### src/rtl/serial_add_sub_ctrl.sv
// rtl/serial_add_sub_ctrl.sv - bit-serial add/subtract unit sharing one full adder across all bits
//
// Purpose:
//   Computes A+B (M=0) or A-B (M=1, two's complement) one bit per clock,
//   LSB first, using a single 1-bit full adder. A START/BUSY/DONE handshake
//   frames each operation. Results are held until the next one completes.
//
// Ports:
//   CLK     in   1      clock, rising-edge active
//   RST_N   in   1      asynchronous active-low reset
//   START   in   1      request, sampled only while idle
//   M       in   1      mode: 0 = add, 1 = subtract (sampled with START)
//   A       in   WIDTH  operand A (sampled with START)
//   B       in   WIDTH  operand B (sampled with START)
//   BUSY    out  1      high while bits are being processed
//   DONE    out  1      one-cycle pulse when RESULT/C_OUT/OVF are new
//   RESULT  out  WIDTH  sum or difference modulo 2^WIDTH
//   C_OUT   out  1      final carry; in subtract mode 1 means no borrow
//   OVF     out  1      signed overflow (carry into MSB xor carry out of MSB)

// 1-bit full adder: the only arithmetic element in the datapath.
module full_adder (
    input  logic a,
    input  logic b,
    input  logic cin,
    output logic sum,
    output logic cout
);

    assign sum  = a ^ b ^ cin;
    assign cout = (a & b) | (a & cin) | (b & cin);

endmodule

module serial_add_sub_ctrl #(
    parameter int WIDTH = 4
) (
    input  logic             CLK,
    input  logic             RST_N,
    input  logic             START,
    input  logic             M,
    input  logic [WIDTH-1:0] A,
    input  logic [WIDTH-1:0] B,
    output logic             BUSY,
    output logic             DONE,
    output logic [WIDTH-1:0] RESULT,
    output logic             C_OUT,
    output logic             OVF
);

    // Counter must hold 0..WIDTH-1; one extra bit keeps it safe at WIDTH=2^n.
    localparam int CW = $clog2(WIDTH) + 1;
    localparam logic [CW-1:0] LAST_BIT = CW'(WIDTH - 1);

    typedef enum logic [1:0] {
        S_IDLE = 2'd0,
        S_RUN  = 2'd1,
        S_FIN  = 2'd2
    } state_t;

    state_t           state;
    logic [WIDTH-1:0] op_a;
    logic [WIDTH-1:0] op_b;
    logic [WIDTH-1:0] res_sr;
    logic             carry;
    logic [CW-1:0]    bit_cnt;

    logic             fa_sum;
    logic             fa_cout;
    logic [WIDTH-1:0] res_next;

    full_adder u_fa (
        .a    (op_a[0]),
        .b    (op_b[0]),
        .cin  (carry),
        .sum  (fa_sum),
        .cout (fa_cout)
    );

    // Each new sum bit enters at the MSB and walks right; after WIDTH
    // shifts the first (bit-0) sum has reached position 0.
    assign res_next = {fa_sum, res_sr[WIDTH-1:1]};

    always_ff @(posedge CLK or negedge RST_N) begin
        if (!RST_N) begin
            state   <= S_IDLE;
            op_a    <= '0;
            op_b    <= '0;
            res_sr  <= '0;
            carry   <= 1'b0;
            bit_cnt <= '0;
            BUSY    <= 1'b0;
            DONE    <= 1'b0;
            RESULT  <= '0;
            C_OUT   <= 1'b0;
            OVF     <= 1'b0;
        end else begin
            case (state)
                S_IDLE: begin
                    DONE <= 1'b0;
                    if (START) begin
                        // Subtract as A + ~B + 1: invert B and seed the carry with M.
                        op_a    <= A;
                        op_b    <= B ^ {WIDTH{M}};
                        carry   <= M;
                        bit_cnt <= '0;
                        BUSY    <= 1'b1;
                        state   <= S_RUN;
                    end
                end

                S_RUN: begin
                    op_a    <= op_a >> 1;
                    op_b    <= op_b >> 1;
                    res_sr  <= res_next;
                    carry   <= fa_cout;
                    bit_cnt <= bit_cnt + CW'(1);
                    if (bit_cnt == LAST_BIT) begin
                        // MSB bit: carry is still the carry into the MSB here,
                        // fa_cout is the carry out of it.
                        BUSY   <= 1'b0;
                        DONE   <= 1'b1;
                        RESULT <= res_next;
                        C_OUT  <= fa_cout;
                        OVF    <= carry ^ fa_cout;
                        state  <= S_FIN;
                    end
                end

                S_FIN: begin
                    DONE  <= 1'b0;
                    state <= S_IDLE;
                end

                default: begin
                    BUSY  <= 1'b0;
                    DONE  <= 1'b0;
                    state <= S_IDLE;
                end
            endcase
        end
    end

endmodule
### config.mk
export PLATFORM = ihp-sg13g2
export DESIGN_NAME = serial_add_sub_ctrl
export DESIGN_NICKNAME = d
export VERILOG_FILES = /design/src/rtl/serial_add_sub_ctrl.sv
export SDC_FILE = /design/constraint.sdc
export NUM_CORES = 1
export LEC_CHECK = 0
export BUFFER_PORTS_ARGS = -buffer_cell sg13g2_buf_4
export CAP_MARGIN = 20
export CORE_MARGIN = 24
export CORE_UTILIZATION = 51
export CTS_BUF_LIST = sg13g2_buf_4 sg13g2_buf_8
export DETAILED_ROUTE_END_ITERATION = 6
export GPL_TIMING_DRIVEN = 1
export PLACE_DENSITY = 0.86
export SETUP_SLACK_MARGIN = 0.4
export SYNTH_ARGS = -nofsm -noshare
export SYNTH_HDL_FRONTEND = slang
export SYNTH_HIERARCHICAL = 1
export SYNTH_SLANG_ARGS = --single-unit
### constraint.sdc
create_clock -name CLK -period 0.9 [get_ports CLK]
set_input_delay 0.09 -clock CLK [delete_from_list [all_inputs] [get_ports CLK]]
set_output_delay 0.09 -clock CLK [all_outputs]
set_load 0.1 [all_outputs]
; ---- Word-level counts from Yosys, hierarchy flattened
; Cells that the tools add are included.
[word_totals]
ff_bits = 26
input_bits = 12
elab_cells = 49
[classes]
n_addsub = 1
eq_ne = 5
muxes = 16
bitwise_logic = 10
reduce_logical = 6
[op_table]
columns = cell, n
row1 = case mux 4 bit (2 select lines), 2
row2 = 2-to-1 mux 4 bit, 2
row3 = case mux 3 bit (2 select lines), 1
row4 = AND reduction 2 bit, 3
row5 = 2-to-1 mux 1 bit, 5
row6 = 2-to-1 mux 2 bit, 2
row7 = != test 2 bit (second input constant), 2
row8 = case mux 2 bit (2 select lines), 1
row9 = XOR 4 bit, 1
row10 = adder 3 x 1 -> 3 bit (second input constant), 1
row11 = AND 1 bit, 3
row12 = == test 3 x 2 -> 1 bit (second input constant), 1
row13 = 2-to-1 mux 3 bit, 1
row14 = case mux 1 bit (3 select lines), 1
row15 = AND reduction 3 bit, 1
row16 = XOR 1 bit, 3
row17 = == test 2 x 1 -> 1 bit (second input constant), 1
row18 = == test 2 bit (second input constant), 1
row19 = logical NOT 2 bit, 1
row20 = bitwise OR 1 bit, 2
row21 = case mux 1 bit (2 select lines), 1
row22 = nonzero test 2 bit, 1
row23 = inverter 1 bit, 1

; ---- Depth between registers and ports, before layout
; Gate-level depths: netlist of the first run.
[depth]
ltp_word = 4
depth_mapped = 5

; ---- Cells and area by module
; The synthesis of the first run kept the hierarchy.
[by_module_without_submodules]
columns = module, instances, cells_each, area_each_um2, seq_area_each_um2
row1 = serial_add_sub_ctrl, 1, 102, 2064.4, 1224.7
row2 = full_adder, 1, 5, 52.6, 0.0

; ---- Least setup slack after synthesis of the first run
; Ideal clock, no wire load.
[synth_timing]
kind = flip-flop to flip-flop
startpoint = register state[1]
endpoint = register C_OUT
setup_ns = 0.126
t_arrival_ns = 0.705
path_slack_ns = 0.069
path_stages_with_launch = 5
period_less_slack_ns = 0.831
path_cell_list = dfrbpq_1 buf_8 nand2b_2 nor2_2 mux2_1
[synth_between]
elab_chain_len = 2
[synth_lines]
columns = item, line_no
row1 = from (decl), 61  ; state_t state;
row2 = from (signal assigned), 86  ; state <= S_IDLE;
row3 = from (signal assigned), 108  ; state <= S_RUN;
row4 = from (signal assigned), 126  ; state <= S_FIN;
row5 = == test 2 x 1 -> 1 bit, 98  ; case (state)
row6 = AND reduction 2 bit (no line), --
row7 = to (signal assigned), 124  ; C_OUT <= fa_cout;
row8 = to (decl), 47  ; output logic C_OUT,
; Every way passes these cells.
; A chain may end at the register's enable or synchronous reset.

; ---- Worst setup path after layout of the first run
; Ends and elaborated chain as after synthesis.

==> impl_metrics.py, run 1 <==
metrics = {
    "worst_setup_path": {
        "endpoint_kind": "flop",
        "reg2reg_to": "C_OUT",
        "crit_path_start": "state[1]",
        "setup.worst_path.class": "reg -> reg",
        "slowest_delay_ns": 0.21,
        "start_kind": "flop",
        "worst-r2r-setup-slack_ns": 0.13,
        "critical_path.cell_chain": "nand2b_2, nor2_2, buf_8, mux2_1",
        "crit_cells": 4,
        "cp.arrival_ns": 0.85,
        "slowest_stage": "dfrbpq_2",
        "crit_end": "C_OUT",
        "worstPathRequired_ns": 0.98,
        "reg2reg_depth": 4,
        "cp.buffers_inverters": 1,
        "critPathMaxFanout": 7,
        "crit_family": "flip-flops",
        "r2r_start": "state[1]",
    },
    "timing": {
        "hold_slack_ns": 0.0766,
        "fin_skew_ns": 0.00277,
        "setup_violations": 0,
        "period_minus_slack_ns": 0.769,
        "hold_viol_final": 0,
        "clock.fmax_mhz": 1300,
        "relSlewSlack_pct": 91.4,
        "worst_slew_pin_slew_ns": 0.216,
        "fin_crit_sh_pct": 85.5,
        "drv_fanout": 0,
        "setup-tns-final_ns": 0,
        "rsz0062_at_grt": "yes",
        "final_max_slew_viol_count": 0,
    },
    "place": {
        "dp_hpwl_um": 2750,
        "dp_cells": 134,
        "portBuffers": 19,
        "place_congestion": 0.494,
    },
    "detailed_routing": {
        "ant_nets": 0,
        "vias": 984,
        "drc": 0,
        "drtIter0Drc": 53,
        "viasPerCell": 5.82,
        "wl_um": 4270,
        "wl_per_cell_um": 25.3,
        "drt_pre_antenna_iters": 4,
    },
    "cells_and_area": {
        "fillCellCount": 133,
        "drive_gt1_share_pct": 37.9,
        "antenna_cells": 0,
        "nets": 180,
        "layout.cells.non_filler": 169,
        "area_growth_pct": 48.2,
    },
    "pwr": {
        "powerDensity_nw_per_um2": 1800,
        "leakagePower_uw": 0.0830,
        "peakVddDrop_v": 0.0143,
        "p_total_uw": 5640,
    },
    "clock_network": {
        "cts_max_path_buffers": 2,
        "clkTransAtPathRegs_ns": 0.05,
        "cts_tree": "built",
        "h-tree-depth": 2,
        "clock-sinks": 25,
        "cts_root_buffer": "buf_4",
        "worstSkewPairLatency_ns": 0.19,
        "numCtsBuffers": 5,
    },
    "yosys": {
        "ys_seq_elements": 25,
        "ys_warn_count": 4,
        "synth_seq_area_share_pct": 57.9,
        "synth_fp_nets": 119,
        "synth.distinct_cells": 21,
        "syn_area_sq_um": 2120,
        "syn_inst": 107,
        "syn_area_per_cell_sq_um": 19.8,
    },
    "global_routing": {
        "grt_max_degree": 9,
        "grt_usage_pct": 5.00,
        "gr-total-overflow": 0,
        "antenna_found_initial": 0,
        "first_global_vias": 1019,
        "grt_pass1_wl_um": 6720,
    },
    "run_status": {
        "outcome": "finished clean",
    },
    "worst_hold_path": {
        "hp-class": "in -> reg",
    },
    "die": {
        "core_area_sq_um": 3890,
        "tap-cell-count": 0,
        "rows": 16,
        "dieHeight_um": 112,
        "dieArea_sq_um": 12600,
        "die_w_um": 112,
        "io_pins": 20,
        "start_util_pct": 54.4,
    },
    "run": {
        "cap_violations": 0,
    },
}
==> layout make-up <==
type                    count  area (sq um)  share of cell area (%)
flip-flops and latches     25          1250                    39.9
clock inverters             3          16.3                   0.520
multi-input cells          71           840                    26.8
inverters                   8          56.2                    1.79
repair buffers             57           902                    28.7
clock buffers               5          72.6                    2.31
==> sequential cells by signal, summed over array words and instances (netlist names) <==
name / count
C_OUT: 1
OVF: 1
RESULT: 4
carry: 1
res_sr: 3
bit_cnt: 3
op_a: 4
state: 2
BUSY: 1
DONE: 1
op_b: 4
==> how the worst min path moves through the flow <==
stage	start	to	slack [ns]	cells past startpoint
2_1_floorplan	RST_N	bit_cnt[1]	0.19	0
3_3_place_gp	A[3]	op_a[3]	0.28	3
3_5_place_dp	A[3]	op_a[3]	0.28	3
4_1_cts	A[3]	op_a[3]	0.08	3
5_1_grt	A[3]	op_a[3]	0.07	3
6_report	A[3]	op_a[3]	0.08	3
==> metal layers <==
layer,global-route usage [%],vias up,wire [um]
Metal1,-,515,-
Metal2,12.9,433,2300
Metal3,7.71,36,1810
Metal4,0,0,162
Metal5,0,-,0
==> cell usage after synthesis <==
cell | instances | area share (%)
nor2_2 | 1 | 0.51
buf_1 | 2 | 0.69
or2_1 | 2 | 0.86
nand2_1 | 4 | 1.4
nand2b_2 | 1 | 0.69
nand3b_1 | 1 | 0.60
xor2_1 | 4 | 2.7
nor2b_1 | 3 | 1.3
mux2_1 | 12 | 10
xnor2_1 | 3 | 2.1
nand2b_1 | 5 | 2.1
a21oi_1 | 3 | 1.3
dfrbpq_1 | 25 | 58
a22oi_1 | 10 | 5.1
nor2_1 | 3 | 1.0
a21o_1 | 1 | 0.60
nor3_1 | 1 | 0.43
nand3_1 | 2 | 0.86
o21ai_1 | 15 | 6.4
inv_1 | 8 | 2.1
buf_8 | 1 | 1.1
==> layout by cell type, fill, tap and decap left out, drive strengths merged, types with 2 or more instances in the layout <==
cell type	count
nand2b	6
mux2	12
o21ai	15
inv	11
xor2	4
nand3	2
a22oi	10
xnor2	3
a21oi	3
buf	62
or2	2
dfrbpq	25
nor2b	3
nand2	4
nor2	4
==> through the flow <==
step	utilization, %	area (sq um)	setup WS [ns]
2_1_floorplan	-	2140	0.0734
3_3_place_gp	63.3	2460	0.0815
3_5_place_dp	63.3	2460	0.0597
4_1_cts	78.6	3060	0.133
5_1_grt	80.7	3140	0.0870
6_report	80.7	3140	0.131
==> power by group <==
group          switching [uW]  total [uW]  internal [uW]
clock network             241         456            215
registers                 281        2520           2240
logic                    1230        2660           1430
==> logic make-up (layout without fill, tap and decap cells) <==
kind of cell / after synthesis / count (layout) / share of synthesized area (%)
multiplexers: 12 / 12 / 10.3
AND/OR/NAND/NOR: 23 / 23 / 9.77
AO/OA/AOI/OAI: 29 / 29 / 13.4
XOR/XNOR: 7 / 7 / 4.80
buffers and inverters: 11 / 73 / 3.86
flip-flops: 25 / 25 / 57.9
==> worst register-to-register path, stage delays in order, from the launching register on <==
cell and delay [ns]:
dfrbpq_2 0.21, nand2b_2 0.12, nor2_2 0.08, buf_8 0.10
mux2_1 0.15
==> repair_timing <==
item / 4_1_cts / 5_1_grt
endpoints found under the setup margin: 33 / 33
endpoints found under the hold margin: 0 / 0
hold buffers: 0 / 0
pin swaps: 17 / 4
gates resized for setup: 32 / 9
setup buffers: 23 / 4
(Power assumes the default switching activity.)
==> inputs of run 2 (changes only) <==
--- a/config.mk
+++ b/config.mk
@@ -8,12 +8,13 @@
 export BUFFER_PORTS_ARGS = -buffer_cell sg13g2_buf_4
 export CAP_MARGIN = 20
 export CORE_MARGIN = 24
-export CORE_UTILIZATION = 51
+export CORE_UTILIZATION = 55
 export CTS_BUF_LIST = sg13g2_buf_4 sg13g2_buf_8
 export DETAILED_ROUTE_END_ITERATION = 6
 export GPL_TIMING_DRIVEN = 1
-export PLACE_DENSITY = 0.86
+export PLACE_DENSITY = 0.88
 export SETUP_SLACK_MARGIN = 0.4
+export SLEW_MARGIN = 10
 export SYNTH_ARGS = -nofsm -noshare
 export SYNTH_HDL_FRONTEND = slang
 export SYNTH_HIERARCHICAL = 1
==> constraint.sdc (replaced) <==
create_clock -name CLK -period 0.88 [get_ports CLK]
set_input_delay 0.088 -clock CLK [delete_from_list [all_inputs] [get_ports CLK]]
set_output_delay 0.088 -clock CLK [all_outputs]
set_load 0.1 [all_outputs]
==> impl_metrics.py, run 2 (same netlist as run 1, synthesis figures left out) <==
metrics = {
    "worst_setup_path": {
        "critPathMaxFanout": 2,
        "endpoint_kind": "flop",
        "cp.arrival_ns": 0.87,
        "setup.worst_path.class": "reg -> reg",
        "worstPathRequired_ns": 0.96,
        "start_kind": "flop",
    },
    "clock_network": {
        "numCtsBuffers": 5,
        "worstSkewPairLatency_ns": 0.20,
        "clkTransAtPathRegs_ns": 0.05,
        "cts_root_buffer": "buf_4",
        "hold_buffers": 0,
        "h-tree-depth": 2,
        "cts_max_path_buffers": 2,
        "clock-sinks": 25,
        "cts_tree": "built",
    },
    "cells_and_area": {
        "antenna_cells": 0,
        "final_util_pct": 89.0,
        "area_growth_pct": 47.6,
        "drive_gt1_share_pct": 36.5,
        "final_cell_mix": "buf_1 (27), buf_4 (16), dfrbpq_2 (15), o21ai_1 (15), mux2_1 (12)",
        "top_regs": "RESULT (4), op_a (4), op_b (4)",
        "final_cell_area_sq_um": 3120,
        "nets": 181,
        "mostFrequentLayoutCell": "buf_1",
    },
    "timing": {
        "worst_slack_ns": 0.0889,
        "clock.fmax_mhz": 1260,
        "setup_violations": 0,
        "drv_fanout": 0,
        "worst_slew_pin_slew_ns": 0.234,
        "period_minus_slack_ns": 0.791,
        "fin_skew_ns": 0.00428,
        "setup-tns-final_ns": 0,
        "rsz0062_at_grt": "yes",
        "hold_viol_final": 0,
        "hold_slack_ns": 0.0727,
        "final_max_slew_viol_count": 0,
        "relSlewSlack_pct": 90.7,
        "fin_crit_sh_pct": 89.9,
    },
    "run_status": {
        "outcome": "finished clean",
    },
    "global_routing": {
        "grt_util_metal2_pct": 13.1,
        "grt_max_degree": 9,
        "antenna_found_initial": 0,
        "use_metal4_pct": 0,
        "grt-busiest-layer": "Metal2",
        "first_global_vias": 1042,
        "gr-total-overflow": 0,
        "grt_usage_pct": 5.20,
        "grt_pass1_wl_um": 6850,
        "metal3_usage_pct": 8.25,
    },
    "die": {
        "core_area_sq_um": 3510,
        "rows": 15,
        "dieArea_sq_um": 12100,
        "io_pins": 20,
        "tap-cell-count": 0,
        "die_w_um": 110,
        "start_util_pct": 60.3,
        "dieHeight_um": 110,
    },
    "detailed_routing": {
        "wl_per_cell_um": 28.9,
        "drtIter0Drc": 181,
        "drc": 0,
        "drt_pre_antenna_iters": 4,
        "wl_um": 4920,
        "vias": 1094,
        "ant_nets": 0,
        "viasPerCell": 6.44,
    },
    "run": {
        "cap_violations": 0,
    },
    "place": {
        "portBuffers": 19,
        "place_congestion": 0.487,
        "dp_slack_ns": 0.0274,
        "dp_hpwl_um": 2870,
        "place_area_sq_um": 2490,
    },
    "pwr": {
        "p_seq_share_pct": 43.9,
        "power.share.combinational_pct": 47.9,
        "powerDensity_nw_per_um2": 1890,
        "cellInternalPower_uw": 3980,
        "pwr-share-clk_pct": 8.1,
        "leakagePower_uw": 0.0618,
        "swShare_pct": 32.4,
        "peakVddDrop_v": 0.0156,
        "p_switching_uw": 1910,
    },
    "worst_hold_path": {
        "hp-class": "in -> reg",
    },
}
-- run 2: final timing paths --
path | from | to | slack (ns) | depth (start not counted)
min in group asynchronous | RST_N | res_sr[1] | 0.08 | 1
worst max register to register | bit_cnt[1] | state[0] | 0.09 | 6
max in group asynchronous | RST_N | op_b[3] | 0.51 | 2
worst min register to register | op_b[1] | op_b[1] | 0.32 | 2
worst min-delay path | A[3] | op_a[3] | 0.07 | 3
worst max-delay path | bit_cnt[1] | state[0] | 0.09 | 6
-- run 2: final cells by class --
cell class | instances | area [sq um]
Sequential cell | 25 | 1250
Timing Repair Buffer | 58 | 900
Multi-Input combinational cell | 71 | 835
Fill cell | 93 | 386
Clock buffer | 5 | 72.6
Inverter | 8 | 49.0
Clock inverter | 3 | 16.3
-- run 2: layer usage --
metal   wire [um]  up-vias
Metal1          -      520
Metal2       2440      519
Metal3       2120       55
Metal4        357        0
Metal5          0        -
-- run 2: per-stage QoR --
step                      cells  total power, uW
after global placement      137             4300
final                       170             5890
after global routing        170             6140
after floorplan             107             3850
after CTS                   160             5560
after detailed placement    137             4370
-- run 2: timing repair --
action	in CTS	in global routing
resized for setup	31	9
endpoints found under the setup margin	33	33
pin swaps	8	8
setup buffers	15	10
-- run 2: power by group through the flow --
stage / registers, uW / logic [uW] / clock network [uW]
6_report: 2590 / 2820 / 480
5_1_grt: 2620 / 2980 / 536
4_1_cts: 2560 / 2520 / 475
3_5_place_dp: 2530 / 1840 / 0
3_3_place_gp: 2510 / 1790 / 0
2_1_floorplan: 3020 / 829 / 0
-- run 2: worst max-delay path, stage by stage (launching register included) --
cell and delay (ns):
dfrbpq_1 0.20, nand3b_1 0.13, buf_1 0.09, buf_1 0.06, buf_2 0.08, inv_2 0.04, a21oi_1 0.07
==> inputs of run 3 (changes only) <==
--- a/config.mk
+++ b/config.mk
@@ -8,11 +8,11 @@
 export BUFFER_PORTS_ARGS = -buffer_cell sg13g2_buf_4
 export CAP_MARGIN = 20
 export CORE_MARGIN = 24
-export CORE_UTILIZATION = 55
+export CORE_UTILIZATION = 35
 export CTS_BUF_LIST = sg13g2_buf_4 sg13g2_buf_8
 export DETAILED_ROUTE_END_ITERATION = 6
 export GPL_TIMING_DRIVEN = 1
-export PLACE_DENSITY = 0.88
+export PLACE_DENSITY_LB_ADDON = 0.12
 export SETUP_SLACK_MARGIN = 0.4
 export SLEW_MARGIN = 10
 export SYNTH_ARGS = -nofsm -noshare
==> impl_metrics.py, run 3 (same netlist as run 1, synthesis figures left out) <==
metrics = {
    "run_status": {
        "outcome": "finished clean",
    },
    "global_routing": {
        "grt_pass1_wl_um": 6650,
        "grt_usage_pct": 3.83,
        "first_global_vias": 1079,
        "antenna_found_initial": 0,
        "gr-total-overflow": 0,
        "grt_max_degree": 9,
    },
    "worst_setup_path": {
        "start_kind": "flop",
        "cp.arrival_ns": 0.85,
        "slowest_stage": "dfrbpq_2",
        "critical_path.cell_chain": "nand3b_1, nor2_2, buf_8, mux2_1",
        "worstPathRequired_ns": 0.96,
        "r2r_start": "bit_cnt[2]",
        "crit_path_start": "bit_cnt[2]",
        "critPathMaxFanout": 6,
        "endpoint_kind": "flop",
        "setup.worst_path.class": "reg -> reg",
        "slowest_delay_ns": 0.19,
    },
    "die": {
        "dieHeight_um": 126,
        "core_area_sq_um": 5580,
        "start_util_pct": 37.9,
        "dieArea_sq_um": 15800,
        "rows": 19,
        "tap-cell-count": 0,
        "io_pins": 20,
        "die_w_um": 126,
    },
    "clock_network": {
        "h-tree-depth": 2,
        "numCtsBuffers": 5,
        "cts_max_path_buffers": 2,
        "cts_root_buffer": "buf_4",
        "hold_buffers": 0,
        "worstSkewPairLatency_ns": 0.20,
        "clock-sinks": 25,
        "cts_tree": "built",
        "clkTransAtPathRegs_ns": 0.05,
    },
    "timing": {
        "setup_violations": 0,
        "drv_fanout": 0,
        "period_minus_slack_ns": 0.772,
        "relSlewSlack_pct": 90.9,
        "hold_viol_final": 0,
        "rsz0062_at_grt": "yes",
        "final_max_slew_viol_count": 0,
        "setup-tns-final_ns": 0,
        "clock.fmax_mhz": 1290,
        "fin_skew_ns": 0.00454,
        "fin_crit_sh_pct": 87.8,
        "worst_slew_pin_slew_ns": 0.228,
    },
    "detailed_routing": {
        "drtIter0Drc": 30,
        "drc": 0,
        "vias": 935,
        "wl_per_cell_um": 22.8,
        "ant_nets": 0,
        "viasPerCell": 5.47,
        "wl_um": 3910,
        "drt_pre_antenna_iters": 4,
    },
    "cells_and_area": {
        "top_regs": "RESULT (4), op_a (4), op_b (4)",
        "mostFrequentLayoutCell": "buf_1",
        "drive_gt1_share_pct": 34.5,
        "final_cell_area_sq_um": 3110,
        "fillCellCount": 305,
        "antenna_cells": 0,
        "regArea_sq_um": 1250,
        "area_growth_pct": 47.0,
        "multi_input_area_sq_um": 833,
        "final_cell_mix": "buf_1 (27), buf_4 (17), o21ai_1 (15), dfrbpq_2 (14), mux2_1 (12)",
        "nets": 182,
    },
    "pwr": {
        "powerDensity_nw_per_um2": 1820,
        "peakVddDrop_v": 0.00727,
        "leakagePower_uw": 0.181,
        "p_total_uw": 5650,
    },
    "place": {
        "dp_hpwl_um": 2890,
        "portBuffers": 19,
        "place_congestion": 0.478,
        "place_area_sq_um": 2530,
    },
    "run": {
        "cap_violations": 0,
    },
    "worst_hold_path": {
        "hp-class": "in -> reg",
        "holdCritStartpoint": "A[3]",
    },
}
[run 3: area by class of cell]
cell class | instances | share of cell area (%)
clock inverter | 3 | 0.524
sequential | 25 | 40.2
timing repair buffer | 59 | 28.7
multi-input combinational | 71 | 26.7
clock buffer | 5 | 2.33
inverter | 8 | 1.57
[run 3: power by group]
part           switching, uW  internal, uW  total [uW]
clock                    256           221         477
combinational           1210          1430        2640
sequential               254          2280        2540
total                   1720          3930        5650
[run 3: repair_timing]
action                     in CTS  in global routing
gates cloned                    0                  0
pin swaps                       7                  9
setup buffers                  15                  5
setup endpoints to repair      33                 33
hold endpoints to repair        0                  0
resized for setup              34                  8
[run 3: layer usage]
layer	up-vias	wire length [um]	global-route usage, %	part of all wire, %
Metal5	-	0	0	0
Metal2	407	2080	8.83	53
Metal1	522	-	-	-
Metal4	0	19	0	0.49
Metal3	6	1810	6.72	46
[run 3: worst max-delay path, delay by kind of cell, from the launching register on]
family	cells	cell delay, ns
buf+inv	1	0.10
mux	1	0.15
simple gates	2	0.23
flops	1	0.19
[run 3: stage by stage]
| step | utilization (%) | instances | hold WS, ns | setup WS, ns |
|---|---|---|---|---|
| 6_report | 55.8 | 171 | 0.0784 | 0.108 |
| 5_1_grt | 55.8 | 171 | 0.0694 | 0.0626 |
| 4_1_cts | 54.2 | 166 | 0.0618 | 0.114 |
| 3_5_place_dp | 45.2 | 143 | 0.277 | 0.0460 |
| 3_3_place_gp | 45.2 | 143 | 0.270 | 0.0546 |
| 2_1_floorplan | - | 107 | 0.185 | 0.0534 |
[run 3: final timing paths]
path | endpoint | slack [ns] | depth (start not counted)
worst max-delay path | RESULT[2] | 0.11 | 4
worst min-delay path | op_a[3] | 0.08 | 3
worst max register to register | RESULT[2] | 0.11 | 4
worst min register to register | op_a[1] | 0.31 | 2
max in group asynchronous | op_b[1] | 0.49 | 2
min in group asynchronous | bit_cnt[0] | 0.10 | 1
